`src/rtl/mem_access_unit.sv`:
```
// ---------------------------------------------------------------------------
// mem_access_unit
//   CPU-side initiator for the 32-bit single-port data RAM. Accepts byte-
//   addressed RV32 load/store requests and turns them into word accesses:
//   lane selection, sign/zero extension, alignment/range checking and the
//   one-cycle RAM read latency. The RAM byteMask only encodes access size
//   anchored at lane 0, so sub-word stores at a nonzero offset are done as a
//   read-modify-write of the whole word.
//
// Ports
//   clk, reset        clock; synchronous active-low reset
//   req_valid/ready   request handshake (ready only while idle)
//   req_write         1 = store, 0 = load
//   req_funct3        RV32 size/sign code (LB/LH/LW/LBU/LHU, SB/SH/SW)
//   req_addr          byte address
//   req_wdata         store data, right-justified
//   resp_valid        one-cycle completion pulse
//   resp_err          misaligned / illegal funct3 / out of range
//   resp_rdata        extended load data (0 for stores and errors)
//   memAddress        word index into the RAM
//   memWriteData      RAM write data
//   memWrite          RAM write strobe
//   byteMask          RAM size code: 0001 byte, 0011 half, 1111 word
//   memReadData       RAM read data, valid the cycle after memAddress
// ---------------------------------------------------------------------------
module mem_access_unit #(
  parameter int unsigned MEM_WORDS = 32768
) (
  input  logic        clk,
  input  logic        reset,
  input  logic        req_valid,
  output logic        req_ready,
  input  logic        req_write,
  input  logic [2:0]  req_funct3,
  input  logic [31:0] req_addr,
  input  logic [31:0] req_wdata,
  output logic        resp_valid,
  output logic        resp_err,
  output logic [31:0] resp_rdata,
  output logic [31:0] memAddress,
  output logic [31:0] memWriteData,
  output logic        memWrite,
  output logic [3:0]  byteMask,
  input  logic [31:0] memReadData
);

  typedef enum logic [2:0] {
    IDLE,
    RD_ADDR,
    RD_DATA,
    WRITE,
    RESP
  } state_t;

  state_t      state_q, state_d;
  logic        write_q, write_d;
  logic [2:0]  funct3_q, funct3_d;
  logic [31:0] addr_q, addr_d;
  logic        err_q, err_d;
  logic [31:0] wdata_q, wdata_d;   // store data, later replaced by the merged RMW word
  logic [3:0]  mask_q, mask_d;
  logic [31:0] rdata_q, rdata_d;

  // Request decode (only used to compute what gets latched on accept)
  logic        f3_ok;
  logic        misaligned;
  logic        out_of_range;
  logic        req_err;
  logic        req_rmw;
  logic [3:0]  req_size_mask;

  always_comb begin
    if (req_write) begin
      f3_ok = (req_funct3 == 3'b000) || (req_funct3 == 3'b001) || (req_funct3 == 3'b010);
    end else begin
      f3_ok = (req_funct3 == 3'b000) || (req_funct3 == 3'b001) || (req_funct3 == 3'b010) ||
              (req_funct3 == 3'b100) || (req_funct3 == 3'b101);
    end
    misaligned   = ((req_funct3[1:0] == 2'b01) && req_addr[0]) ||
                   ((req_funct3[1:0] == 2'b10) && (req_addr[1:0] != 2'b00));
    out_of_range = {2'b00, req_addr[31:2]} >= MEM_WORDS;
    req_err      = !f3_ok || misaligned || out_of_range;
    // For a legal store a nonzero offset can only be SB@1/2/3 or SH@2.
    req_rmw      = req_write && (req_addr[1:0] != 2'b00);
    case (req_funct3[1:0])
      2'b00:   req_size_mask = 4'b0001;
      2'b01:   req_size_mask = 4'b0011;
      default: req_size_mask = 4'b1111;
    endcase
  end

  // Read-data lane handling
  logic [7:0]  rd_byte;
  logic [15:0] rd_half;
  logic [31:0] load_ext;
  logic [31:0] merged;

  always_comb begin
    rd_byte = memReadData[{addr_q[1:0], 3'b000} +: 8];
    rd_half = addr_q[1] ? memReadData[31:16] : memReadData[15:0];
    case (funct3_q)
      3'b000:  load_ext = {{24{rd_byte[7]}}, rd_byte};
      3'b001:  load_ext = {{16{rd_half[15]}}, rd_half};
      3'b100:  load_ext = {24'h000000, rd_byte};
      3'b101:  load_ext = {16'h0000, rd_half};
      default: load_ext = memReadData;
    endcase
    merged = memReadData;
    if (funct3_q[1:0] == 2'b00) begin
      merged[{addr_q[1:0], 3'b000} +: 8] = wdata_q[7:0];
    end else begin
      merged[{addr_q[1], 4'b0000} +: 16] = wdata_q[15:0];
    end
  end

  always_comb begin
    state_d  = state_q;
    write_d  = write_q;
    funct3_d = funct3_q;
    addr_d   = addr_q;
    err_d    = err_q;
    wdata_d  = wdata_q;
    mask_d   = mask_q;
    rdata_d  = rdata_q;
    case (state_q)
      IDLE: begin
        if (req_valid) begin
          write_d  = req_write;
          funct3_d = req_funct3;
          addr_d   = req_addr;
          err_d    = req_err;
          wdata_d  = req_wdata;
          rdata_d  = '0;
          mask_d   = (req_write && !req_rmw && !req_err) ? req_size_mask : 4'b1111;
          if (req_err) begin
            state_d = RESP;
          end else if (!req_write || req_rmw) begin
            state_d = RD_ADDR;
          end else begin
            state_d = WRITE;
          end
        end
      end
      RD_ADDR: state_d = RD_DATA;
      RD_DATA: begin
        if (write_q) begin
          wdata_d = merged;
          mask_d  = 4'b1111;
          state_d = WRITE;
        end else begin
          rdata_d = load_ext;
          state_d = RESP;
        end
      end
      WRITE:   state_d = RESP;
      RESP:    state_d = IDLE;
      default: state_d = IDLE;
    endcase
  end

  always_ff @(posedge clk) begin
    if (!reset) begin
      state_q  <= IDLE;
      write_q  <= 1'b0;
      funct3_q <= '0;
      addr_q   <= '0;
      err_q    <= 1'b0;
      wdata_q  <= '0;
      mask_q   <= '1;
      rdata_q  <= '0;
    end else begin
      state_q  <= state_d;
      write_q  <= write_d;
      funct3_q <= funct3_d;
      addr_q   <= addr_d;
      err_q    <= err_d;
      wdata_q  <= wdata_d;
      mask_q   <= mask_d;
      rdata_q  <= rdata_d;
    end
  end

  assign req_ready    = (state_q == IDLE);
  assign resp_valid   = (state_q == RESP);
  assign resp_err     = (state_q == RESP) && err_q;
  assign resp_rdata   = rdata_q;
  assign memAddress   = {2'b00, addr_q[31:2]};
  assign memWriteData = wdata_q;
  assign memWrite     = (state_q == WRITE);
  assign byteMask     = mask_q;

endmodule
```
`config.mk`:
```
export PLATFORM = ihp-sg13g2
export DESIGN_NAME = mem_access_unit
export DESIGN_NICKNAME = d
export VERILOG_FILES = /design/src/rtl/mem_access_unit.sv
export SDC_FILE = /design/constraint.sdc
export NUM_CORES = 1
export LEC_CHECK = 0
export BUFFER_PORTS_ARGS = -buffer_cell sg13g2_buf_4
export CORE_AREA = 17 17 177 180
export CTS_CLUSTER_SIZE = 5
export DETAILED_ROUTE_END_ITERATION = 10
export DIE_AREA = 0 0 194 197
export HOLD_SLACK_MARGIN = 0.06
export PLACE_DENSITY = 0.81
export SLEW_MARGIN = 20
export SYNTH_ARGS = -nofsm -noshare
export SYNTH_HDL_FRONTEND = slang
export SYNTH_SLANG_ARGS = --single-unit
```
`constraint.sdc`:
```
create_clock -name clk -period 1.5 [get_ports clk]
set_clock_uncertainty 0.2 [all_clocks]
set_input_delay 0.225 -clock clk [delete_from_list [all_inputs] [get_ports clk]]
set_output_delay 0.225 -clock clk [all_outputs]
set_load 0.02 [all_outputs]
```
Word level (Yosys, flattened, before mapping)
Cells that the tools add are included.
{"block": "op_classes", "n_addsub": 2, "muxes": 22, "n_eq_ne": 16, "reduce_logical": 28, "n_lt_le_gt_ge": 1, "n_shift": 5}
{"cell": "32-bit 2-to-1 mux", "n": 5}
{"cell": "32-bit one-hot mux with 2 select lines", "n": 2}
{"cell": "32-bit one-hot mux with 4 select lines", "n": 1}
{"cell": "32-bit bitwise mux", "n": 2}
{"cell": "16-bit by 7-bit variable shift with 32-bit output (first input constant)", "n": 1}
{"cell": "8-bit by 7-bit variable shift with 32-bit output (first input constant)", "n": 1}
{"cell": "16-bit by 7-bit variable part select with 32-bit output", "n": 1}
{"cell": "32-bit by 6-bit variable part select with 8-bit output", "n": 1}
{"cell": "8-bit by 7-bit variable part select with 32-bit output", "n": 1}
{"cell": "30-bit by 16-bit >= comparator with 1-bit output (second input constant)", "n": 1}
{"cell": "16-bit 2-to-1 mux", "n": 1}
{"cell": "4-bit one-hot mux with 2 select lines", "n": 2}
{"cell": "3-bit equality test (second input constant)", "n": 5}
{"cell": "5-bit negation with 7-bit output", "n": 2}
{"cell": "4-bit 2-to-1 mux", "n": 3}
{"cell": "3-bit one-hot mux with 4 select lines", "n": 1}
{"cell": "3-bit by 1-bit equality test with 1-bit output (second input constant)", "n": 3}
{"cell": "3-bit by 2-bit equality test with 1-bit output (second input constant)", "n": 3}
{"cell": "3-bit zero test", "n": 3}
{"cell": "3-bit 2-to-1 mux", "n": 3}
{"cell": "1-bit logical OR", "n": 8}
{"cell": "1-bit logical AND", "n": 6}
{"cell": "2-bit inequality test (second input constant)", "n": 3}
{"cell": "3-bit AND reduction", "n": 2}
{"cell": "other kinds (8)", "n": 13}
{"block": "totals", "input_bits": 103, "ff_bits": 108, "word_cells": 82, "output_inout_bits": 104}

Logic depth before layout (Yosys ltp)
Gate-level depths: netlist of run 1.
{"block": "logic_depth", "ltp_word": 14, "ltp_mapped": 9, "ltp_nobuf": 5}

Worst setup path before layout of run 1
Ideal clock, no wire load.
{"block": "synth_timing", "kind": "input -> register", "from": "in req_addr[31]", "to": "reg state_q[1]", "path_buffers": 1, "t_arrival_ps": 940, "slack_ps": 240, "setup_ps": 120, "t_required_ps": 1180, "stages": 6, "cell_sequence": "nor4_1 nand3_1 or3_1 buf_2 o21ai_1 and4_1"}
{"block": "synth_via", "elab_chain_len": 5}
{"item": "from (decl)", "line": "35", "text": "input logic [31:0] req_addr,"}
{"item": "30-bit by 16-bit >= comparator with 1-bit output", "line": "81", "text": "out_of_range = {2'b00, req_addr[31:2]} >= MEM_WORDS;"}
{"item": "1-bit logical OR", "line": "82", "text": "req_err = !f3_ok || misaligned || out_of_range;"}
{"item": "3-bit 2-to-1 mux", "line": "135", "text": "if (req_err) begin"}
{"item": "3-bit 2-to-1 mux", "line": "127", "text": "if (req_valid) begin"}
{"item": "3-bit one-hot mux with 4 select lines", "line": "125", "text": "case (state_q)"}
{"item": "to (signal assigned)", "line": "172", "text": "state_q <= state_d;"}
{"item": "to (decl)", "line": "55", "text": "state_t state_q, state_d;"}
Every way passes these cells. The select of a mux whose other input is x is not followed.
A chain may end at the register's enable or synchronous reset.

Final worst setup path of run 1
{"block": "layout_timing", "from": "in req_addr[27]", "to": "reg state_q[1]"}
Same word-level chain as after synthesis.

==> results.py, run 1 <==
metrics = {
    "worst_setup_path": {
        "crit_type": "input port to register",
        "path_delay_family": "simple AND/OR/NAND/NOR gates",
        "arrival_ps": 1430,
        "crit_path_cell_trace": "dlygate4sd3_1 -> buf_4 -> nor4_1 -> nand3_1 -> or3_1 -> o21ai_1 -> and4_1",
        "end_kind": "register",
        "crit_path_top_delay_cell": "dlygate4sd3_1",
        "path_max_fanout": 4,
        "path_buf_inv": 2,
        "max_stage_delay_ps": 370,
        "required_ps": 1480,
        "worstSetupStartpointType": "input port",
    },
    "global_routing": {
        "track_usage_pct": 11.25,
        "grt_start_max_net_pins": 17,
        "overflow": 0,
        "antenna_found_initial": 0,
        "grt_pass1_wl_um": 48700,
        "grt_pass1_vias": 6707,
    },
    "cells_and_area": {
        "syn2layout_area_growth_pct": 54.73,
        "nNetsFinal": 1250,
        "drive_gt1_share_pct": 23.37,
        "fin_cells": 1151,
        "fillCellCount": 1136,
        "num_antenna_cells": 0,
        "final_cell_mix": "206 x buf_4, 107 x tiehi, 105 x dfrbpq_1, 102 x dlygate4sd3_1, 75 x buf_1",
        "final_core_util_pct": 68.90,
        "fin_area_mm2": 0.01743,
        "final_common_cell": "buf_4",
    },
    "floorplanning": {
        "start_util_pct": 44.53,
        "die_h_um": 197,
        "dieArea_mm2": 0.03822,
        "die_w_um": 194,
        "num_io_pins": 207,
        "taps": 0,
        "core_area_mm2": 0.02530,
        "std_cell_rows": 42,
    },
    "cts": {
        "cts_tree": "done",
        "h-tree-depth": 4,
        "cts_inserted_buffers": 17,
        "path_clk_slew_ps": 30,
        "clock-root-buffer": "buf_8",
        "clock_latency_ps": 300,
        "clockBufferDepth": 2,
        "cts.sink_count": 106,
    },
    "synthesis": {
        "syn_area_per_cell_um2": 15.78,
        "ys_seq_area_share_pct": 46.10,
        "synth_top_area_share_pct": 46.10,
        "syn_inst": 714,
        "ys_ff_latch": 106,
        "synth.distinct_cells": 36,
        "syn_area_mm2": 0.01127,
        "synthTopCellsByArea": "dfrbpq_1 46%, a21oi_1 6.0%, mux2_1 5.2%",
        "synth_area_leader_cell": "dfrbpq_1",
        "ys_warn_count": 1,
    },
    "run_status": {
        "status": "complete, but fails checks",
        "violations": "max-fanout violations",
    },
    "place": {
        "portBuffers": 203,
        "dp_hpwl_um": 24760,
        "place_congestion": 0.5404,
        "dp_slack_ps": 37.86,
        "placedCellCount": 1013,
        "dpl_cell_area_mm2": 0.01484,
    },
    "power_and_ir_drop": {
        "power_density_mw_per_mm2": 436.9,
        "clkPwrFrac_pct": 32.0,
        "leakagePower_nw": 661.0,
        "netSwitchingPower_mw": 1.435,
        "total_power_mw": 7.616,
        "p_int_mw": 6.181,
        "vdd_drop_max_mv": 10.12,
        "power.share.combinational_pct": 15.1,
        "seqPwrFrac_pct": 52.9,
        "swShare_pct": 18.84,
    },
    "sta": {
        "clock.fmax_ghz": 0.6901,
        "slew_headroom_pct": 91.31,
        "drv_slew": 0,
        "setup_viol": 0,
        "hold_ws_ps": 91.63,
        "finalWorstSetupSlack_ps": 50.85,
        "setup_tns_ps": 0,
        "fanout_violations": 1,
        "min_period_over_period_pct": 96.61,
        "tightest_slew_ps": 218.0,
        "post-route-min-period_ps": 1449,
        "rsz0062_at_grt": "true",
        "hold_violations": 0,
    },
    "detailed_routing": {
        "drc": 0,
        "totalWireLength_um": 32760,
        "wire_per_inst_um": 28.46,
        "final_antenna_net_count": 0,
        "vias_per_cell": 5.840,
        "num_vias": 6722,
        "firstDrtPassIters": 4,
        "drt_iter0_drc": 525,
    },
    "worst_hold_path": {
        "hp-class": "register to register",
    },
    "flow_run": {
        "maxCapViolations": 0,
    },
}
-- worst reg2reg max path: cells and delay by family, from the launching register on --
kind            cells  stage delay (ps)
flops               1              240
buf+inv             1              110
simple gates        3              510
compound gates      2              240
-- power by group through the flow --
| stage | Sequential [mW] | Clock [mW] | Combinational [mW] |
|---|---|---|---|
| finish | 4.03 | 2.44 | 1.15 |
| CTS | 4.03 | 2.47 | 1.10 |
| detailed placement | 4.07 | 0 | 0.922 |
| floorplan | 4.07 | 0 | 0.495 |
| global route | 4.04 | 2.59 | 1.23 |
| global placement | 4.06 | 0 | 0.909 |
-- worst paths after layout --
check                          startpoint                             to  slack, ps  cells past startpoint
setup / recovery             req_addr[27]        state_q[1]$_SDFFE_PN0P_         50                      7
hold / removal         err_q$_SDFFE_PN0P_             err_q$_SDFFE_PN0P_         90                      2
setup reg to reg  state_q[0]$_SDFFE_PN0P_  memWriteData[12]$_SDFFE_PN0P_         60                      6
hold reg to reg        err_q$_SDFFE_PN0P_             err_q$_SDFFE_PN0P_         90                      2
-- layout make-up --
type | instances | area (um^2) | share of cell area, %
Clock buffer | 17 | 749.3 | 4.299
Clock inverter | 6 | 32.66 | 0.1874
Sequential cell | 106 | 5195 | 29.80
Timing Repair Buffer | 413 | 5603 | 32.14
Multi-Input combinational cell | 485 | 4977 | 28.55
Inverter | 15 | 83.46 | 0.4788
Tie cell | 109 | 791.1 | 4.538
-- cell usage after synthesis --
cell      number
or3_1          2
mux4_1         2
and2_1        21
a21oi_2        1
a221oi_1      26
nand2_2        1
nor2_2         2
nor4_2         1
nor2_1        29
nor3_1        36
a21oi_1       74
nor4_1         3
buf_2         24
tielo          1
nand2b_1       3
nor2b_1       27
inv_2          1
inv_1         14
or2_1          1
nand4_1        9
dfrbpq_1     106
tiehi          1
a22oi_1       32
and3_1         2
buf_8          5
nand3b_1       2
mux2_1        32
and4_1         1
nor3_2         4
nand2b_2       1
a21o_1        21
nand3_1       40
buf_1         61
o21ai_1       49
nand2_1       63
buf_4         16
-- flip-flops by register name, summed over array words and instances (netlist names) --
signal / count
state_q: 3
funct3_q: 3
byteMask: 2
write_q: 1
memWriteData: 32
resp_rdata: 32
addr_q: 32
err_q: 1
-- cells by family after synthesis --
group,synth area share [%]
buffers and inverters,9.713
multiplexers,5.831
AO/OA/AOI/OAI,18.83
other,0.1289
flip-flops,46.10
AND/OR/NAND/NOR,19.39
-- layer usage --
metal	share of wire (%)	wire length (um)	global-route usage, %
Metal2	52	17160	28.75
Metal3	41	13480	16.58
Metal4	6.5	2122	0.8995
Metal5	0	0	0
-- timing repair --
action / 4_1_cts / 5_1_grt
hold buffers: 102 / 0
endpoints found under the setup margin: 2 / 58
pin swaps: 0 / 6
cloned: 0 / 0
endpoints found under the hold margin: 95 / 0
setup buffers: 0 / 13
gates resized for setup: 2 / 10
(Power assumes the default switching activity.)
==> run 2, diff against run 1 <==
Settings changed: ABC_AREA set to 1, CORE_AREA 17 17 177 180 to 17 17 174 177, DIE_AREA 0 0 194 197 to 0 0 191 194, PLACE_DENSITY 0.81 to 0.82, TNS_END_PERCENT set to 100.
==> run 2 against run 1 <==
The run ends with max-fanout violations, negative setup slack unresolved. Maximum frequency fell by 3.7%. Global-route usage up 0.55 points. First-iteration DRC count is 12% higher. Critical path depth is the same. Utilization increased by 2.0 points. Area after synthesis down 3.8%. Clock power is essentially flat. Routed wire length fell by 0.17%. Largest cell class unchanged. Largest power group unchanged. Highest routed layer is now Metal5.
==> results.py, run 2 <==
metrics = {
    "run_status": {
        "status": "complete, but fails checks",
        "violations": "max-fanout violations, negative setup slack",
    },
    "worst_setup_path": {
        "crit_path_top_delay_cell": "dfrbpq_1",
        "path_delay_family": "simple AND/OR/NAND/NOR gates",
        "crit_type": "register to register",
        "worstSetupStartpointType": "register",
        "path_buf_inv": 2,
        "path_max_fanout": 7,
        "required_ps": 1460,
        "max_stage_delay_ps": 200,
        "arrival_ps": 1470,
        "rrSetupSlack_ps": -6,
        "cp_common_cell": "nand2_1",
        "end_kind": "register",
        "crit_path_cell_trace": "inv_2 -> nor3_2 -> nand2_1 -> nand2_2 -> buf_1 -> nand2_1 -> a21oi_1",
    },
    "detailed_routing": {
        "num_vias": 7037,
        "final_antenna_net_count": 0,
        "route.metal4.wl_um": 2529,
        "vias_per_cell": 5.670,
        "drc": 0,
        "totalWireLength_um": 32700,
        "wl_metal3_um": 12840,
        "wire_per_inst_um": 26.35,
        "wl_metal2_um": 17330,
        "drt_iter0_drc": 586,
        "firstDrtPassIters": 5,
    },
    "cts": {
        "cts_inserted_buffers": 17,
        "path_clk_slew_ps": 30,
        "clock_latency_ps": 310,
        "clock-root-buffer": "buf_8",
        "cts_tree": "done",
        "cts.sink_count": 106,
        "clockBufferDepth": 2,
        "h-tree-depth": 4,
    },
    "floorplanning": {
        "die_h_um": 194,
        "start_util_pct": 44.70,
        "num_io_pins": 207,
        "dieArea_mm2": 0.03705,
        "core_area_mm2": 0.02425,
        "std_cell_rows": 41,
        "taps": 0,
        "die_w_um": 191,
    },
    "global_routing": {
        "track_usage_pct": 11.80,
        "overflow": 0,
        "grt_pass1_wl_um": 48590,
        "grt_start_max_net_pins": 17,
        "antenna_found_initial": 0,
        "grt_pass1_vias": 6862,
    },
    "cells_and_area": {
        "final_core_util_pct": 70.91,
        "final_cell_mix": "206 x buf_4, 158 x a21oi_1, 136 x nand2_1, 107 x tiehi, 105 x dfrbpq_1",
        "fillCellCount": 1098,
        "fin_area_mm2": 0.01720,
        "fin_cells": 1241,
        "num_antenna_cells": 0,
        "drive_gt1_share_pct": 22.40,
        "syn2layout_area_growth_pct": 58.65,
        "final_common_cell": "buf_4",
        "nNetsFinal": 1340,
    },
    "synthesis": {
        "synth_most_common_cell": "a21oi_1",
        "syn_area_mm2": 0.01084,
        "ys_ff_latch": 106,
        "syn_area_per_cell_um2": 13.88,
        "ys_seq_area_share_pct": 47.91,
        "synth_top_flop_cell": "dfrbpq_1",
        "synthTopCellsByCount": "159 x a21oi_1, 139 x nand2_1, 106 x dfrbpq_1, 98 x o21ai_1, 69 x inv_1",
        "synth_top_area_share_pct": 47.91,
        "synth.distinct_cells": 26,
        "ys_warn_count": 1,
        "synth_area_leader_cell": "dfrbpq_1",
        "syn_inst": 781,
        "synthTopCellsByArea": "dfrbpq_1 48%, a21oi_1 13%, nand2_1 9.3%",
    },
    "place": {
        "dp_hpwl_um": 23950,
        "portBuffers": 203,
        "dpl_cell_area_mm2": 0.01460,
        "placedCellCount": 1103,
        "place_congestion": 0.5601,
    },
    "sta": {
        "post-route-min-period_ps": 1506,
        "fanout_violations": 1,
        "rsz0062_at_grt": "true",
        "drv_slew": 0,
        "slew_headroom_pct": 90.47,
        "tightest_slew_ps": 239.0,
        "clock.fmax_ghz": 0.6642,
        "finalWorstSetupSlack_ps": -5.541,
        "setup_viol": 1,
        "min_period_over_period_pct": 100.4,
        "hold_violations": 0,
    },
    "power_and_ir_drop": {
        "total_power_mw": 7.795,
        "vdd_drop_max_mv": 13.16,
        "leakagePower_nw": 601.9,
        "power_density_mw_per_mm2": 453.3,
    },
    "flow_run": {
        "maxCapViolations": 0,
    },
    "worst_hold_path": {
        "hp-class": "register to register",
    },
}
==> run 2: cell count changes after synthesis, moves of 13 or more <==
cell / previous run / this run
o21ai_1: 49 / 98
buf_4: 16 / 3
a21oi_1: 74 / 159
mux2_1: 32 / 0
nor3_1: 36 / 3
nor2b_1: 27 / 10
and2_1: 21 / 1
a221oi_1: 26 / 0
inv_1: 14 / 69
nand2_1: 63 / 139
a21o_1: 21 / 0
==> run 2: power breakdown <==
| part | internal (mW) | switching, mW |
|---|---|---|
| Clock | 1.61 | 0.836 |
| Combinational | 0.613 | 0.652 |
| Sequential | 4.01 | 0.0737 |
| Total | 6.23 | 1.56 |
==> run 2: final cells by class <==
class / instances / area, um^2 / area share (%)
inverters: 76 / 442.7 / 2.574
flip-flops and latches: 106 / 5195 / 30.21
clock buffers: 17 / 749.3 / 4.357
clock inverters: 6 / 32.66 / 0.1899
repair buffers: 414 / 5503 / 32.00
multi-input cells: 513 / 4483 / 26.07
tie cells: 109 / 791.1 / 4.600
==> run 2: worst paths after layout <==
check                          start                          to  cells past startpoint
max          state_q[1]$_SDFFE_PN0P_  resp_rdata[6]$_SDFFE_PN0P_                      7
min          addr_q[11]$_SDFFE_PN0P_     addr_q[11]$_SDFFE_PN0P_                      2
max reg2reg  state_q[1]$_SDFFE_PN0P_  resp_rdata[6]$_SDFFE_PN0P_                      7
min reg2reg  addr_q[11]$_SDFFE_PN0P_     addr_q[11]$_SDFFE_PN0P_                      2
==> run 2: per-layer routing <==
layer / up-vias / share of wire, % / global-route usage (%)
Metal5: - / 0.0092 / 0
Metal4: 2 / 7.7 / 0.8434
Metal3: 337 / 39 / 16.50
Metal2: 3230 / 53 / 31.84
Metal1: 3468 / - / -
==> run 2: what timing repair did <==
| item | CTS | global route |
|---|---|---|
| pin swaps | 0 | 5 |
| endpoints found under the hold margin | 98 | 0 |
| gates cloned | 0 | 0 |
| setup buffers | 0 | 14 |
| resized for setup | 2 | 15 |
| endpoints found under the setup margin | 13 | 83 |
| hold buffers | 101 | 0 |
==> run 2: worst register-to-register path, delay by kind of cell (launching register included) <==
family / cells / stage delay, ps
AND/OR/NAND/NOR: 4 / 600
buffers and inverters: 2 / 260
flip-flops: 1 / 200
AO/OA/AOI/OAI: 1 / 120
==> run 2: kinds of logic (layout without fill, tap and decap cells) <==
group	after synthesis	count (layout)	synth area share, %
compound gates	283	283	24.15
other cells	2	109	0.1339
buf+inv	160	513	10.81
flops	106	106	47.91
simple gates	230	230	16.99
==> run 2: per-stage QoR <==
step                TNS, ps  hold WS [ps]  worst slack (ps)
floorplan                 0         63.90             260.3
global placement          0         77.40             84.89
detailed placement   -3.805         80.35            -3.805
CTS                       0         89.30             16.43
global route         -142.2         104.1            -54.02
finish               -5.541         89.99            -5.541
==> run 3, diff against run 2 <==
--- a/config.mk
+++ b/config.mk
@@ -10,2 +10,3 @@
 export CORE_AREA = 17 17 174 177
+export CTS_BUF_LIST = sg13g2_buf_4
 export CTS_CLUSTER_SIZE = 5
--- a/constraint.sdc
+++ b/constraint.sdc
@@ -4,2 +4,2 @@
 set_output_delay 0.225 -clock clk [all_outputs]
-set_load 0.02 [all_outputs]
+set_load 0.05 [all_outputs]
==> run 3 against run 2 <==
Critical endpoint is now memWriteData[7]$_SDFFE_PN0P_. Critical path type unchanged. Via count increased by 0.87%. Utilization fell by 1.7 points. Final cell count is the same. Global-route usage is essentially flat. The flow finishes with violations (max-fanout violations). Highest routed layer unchanged. Maximum frequency grew 3.8%. Die area did not move.
==> results.py, run 3 (synthesized netlist as in run 2, its figures left out) <==
metrics = {
    "power_and_ir_drop": {
        "total_power_mw": 6.561,
        "power_density_mw_per_mm2": 391.1,
        "vdd_drop_max_mv": 6.723,
        "leakagePower_nw": 610.0,
    },
    "run_status": {
        "status": "complete, but fails checks",
        "violations": "max-fanout violations",
    },
    "cells_and_area": {
        "num_antenna_cells": 0,
        "nNetsFinal": 1340,
        "fillCellCount": 1149,
        "final_cell_mix": "221 x buf_4, 159 x a21oi_1, 135 x nand2_1, 107 x tiehi",
        "ff_latch_area_mm2": 0.005200,
        "final_common_cell": "buf_4",
        "drive_gt1_share_pct": 23.45,
        "multi_input_area_mm2": 0.004480,
        "final_core_util_pct": 69.17,
        "fin_area_mm2": 0.01677,
        "syn2layout_area_growth_pct": 54.75,
    },
    "detailed_routing": {
        "num_vias": 7098,
        "drc": 0,
        "totalWireLength_um": 32930,
        "drt_iter0_drc": 574,
        "final_antenna_net_count": 0,
        "vias_per_cell": 5.720,
        "wire_per_inst_um": 26.53,
        "firstDrtPassIters": 5,
    },
    "sta": {
        "clock.fmax_ghz": 0.6892,
        "min_period_over_period_pct": 96.73,
        "slew_headroom_pct": 90.54,
        "tightest_slew_ps": 237.3,
        "setup_tns_ps": 0,
        "hold_violations": 0,
        "post-route-min-period_ps": 1451,
        "fanout_violations": 1,
        "drv_slew": 0,
        "rsz0062_at_grt": "true",
        "hold_ws_ps": 96.70,
        "setup_viol": 0,
    },
    "global_routing": {
        "antenna_found_initial": 0,
        "grt_pass1_wl_um": 48660,
        "grt_start_max_net_pins": 17,
        "grt_pass1_vias": 6895,
        "track_usage_pct": 11.80,
        "overflow": 0,
    },
    "place": {
        "dpl_cell_area_mm2": 0.01460,
        "dp_hpwl_um": 23950,
        "portBuffers": 203,
        "place_congestion": 0.5601,
    },
    "floorplanning": {
        "start_util_pct": 44.70,
        "die_h_um": 194,
        "taps": 0,
        "core_area_mm2": 0.02425,
        "die_w_um": 191,
        "std_cell_rows": 41,
        "dieArea_mm2": 0.03705,
        "num_io_pins": 207,
    },
    "cts": {
        "clock-root-buffer": "buf_4",
        "cts.sink_count": 106,
        "clock_latency_ps": 320,
        "h-tree-depth": 4,
        "cts_inserted_buffers": 17,
        "cts_tree": "done",
        "path_clk_slew_ps": 50,
        "clockBufferDepth": 2,
    },
    "worst_setup_path": {
        "r2r_end": "memWriteData[7]$_SDFFE_PN0P_",
        "worstSetupStartpointType": "register",
        "reg2reg_depth": 9,
        "required_ps": 1480,
        "r2r_start": "state_q[2]$_SDFFE_PN0P_",
        "end_kind": "register",
        "rrSetupSlack_ps": 50,
        "arrival_ps": 1430,
        "path_max_fanout": 6,
        "crit_type": "register to register",
    },
    "worst_hold_path": {
        "holdPathStages": 2,
        "min_to": "addr_q[11]$_SDFFE_PN0P_",
        "hp-class": "register to register",
        "hold_start": "addr_q[11]$_SDFFE_PN0P_",
    },
    "flow_run": {
        "maxCapViolations": 0,
    },
}
==> run 3: cell types whose count changed in the layout (fill, tap and decap cells not counted), moves of 2 or more <==
cell / before / now
buf_1: 83 / 74
buf_16: 16 / 0
buf_2: 21 / 27
buf_4: 206 / 221
buf_8: 4 / 7
dfrbpq_1: 105 / 102
dfrbpq_2: 1 / 4
inv_1: 74 / 72
==> run 3: critical path: stages (launching register included) <==
cell and delay, ps:
dfrbpq_1 210, buf_8 90, nor2_2 80, o21ai_1 70, inv_1 70, nand2_2 130, nor2_2 160, buf_2 160
o21ai_1 80, a21oi_1 80
==> run 3: per-stage QoR <==
stage / worst slack (ps) / std cells
after floorplan: 166.6 / 888
after global placement: 84.89 / 1102
after detailed placement: -3.805 / 1103
after CTS: 4.292 / 1228
after global routing: -20.27 / 1241
final: 49.12 / 1241
==> run 3: cell type report <==
cell class	count	area share, %
Multi-Input combinational cell	513	26.71
Sequential cell	106	31.00
Timing Repair Buffer	414	33.23
Clock inverter	6	0.1947
Inverter	76	2.683
Clock buffer	17	1.471
Tie cell	109	4.716
==> run 3: metal layers <==
metal	share of wire, %	track usage (%)	routed length (um)	up-vias
Metal4	8.0	0.9168	2650	14
Metal2	52	31.56	17190	3242
Metal3	40	16.66	13010	368
Metal1	-	-	-	3474
Metal5	0.25	0	81	-
==> run 3: worst max-delay path by stage <==
stage / start / end / slack, ps / depth (start not counted)
2_1_floorplan: state_q[2]$_SDFFE_PN0P_ / addr_q[13]$_SDFFE_PN0P_ / 170 / 8
3_3_place_gp: state_q[2]$_SDFFE_PN0P_ / addr_q[8]$_SDFFE_PN0P_ / 80 / 9
3_5_place_dp: state_q[2]$_SDFFE_PN0P_ / addr_q[8]$_SDFFE_PN0P_ / -4 / 9
4_1_cts: state_q[2]$_SDFFE_PN0P_ / addr_q[14]$_SDFFE_PN0P_ / 4 / 9
5_1_grt: state_q[2]$_SDFFE_PN0P_ / resp_err / -20 / 4
6_report: state_q[2]$_SDFFE_PN0P_ / memWriteData[7]$_SDFFE_PN0P_ / 50 / 9
==> run 3: what timing repair did <==
action                     in CTS  in global routing
gates cloned                    0                  0
hold buffers                  102                  0
setup endpoints to repair       7                 88
resized for setup               4                 31
pin swaps                       0                  7
hold endpoints to repair      102                  0
setup buffers                   0                 13
==> run 3: where the power goes <==
| group | internal (mW) | total, mW | switching (mW) |
|---|---|---|---|
| logic | 0.625 | 1.44 | 0.813 |
| clock network | 0.427 | 1.06 | 0.633 |
| registers | 3.99 | 4.06 | 0.0756 |
| total | 5.04 | 6.56 | 1.52 |
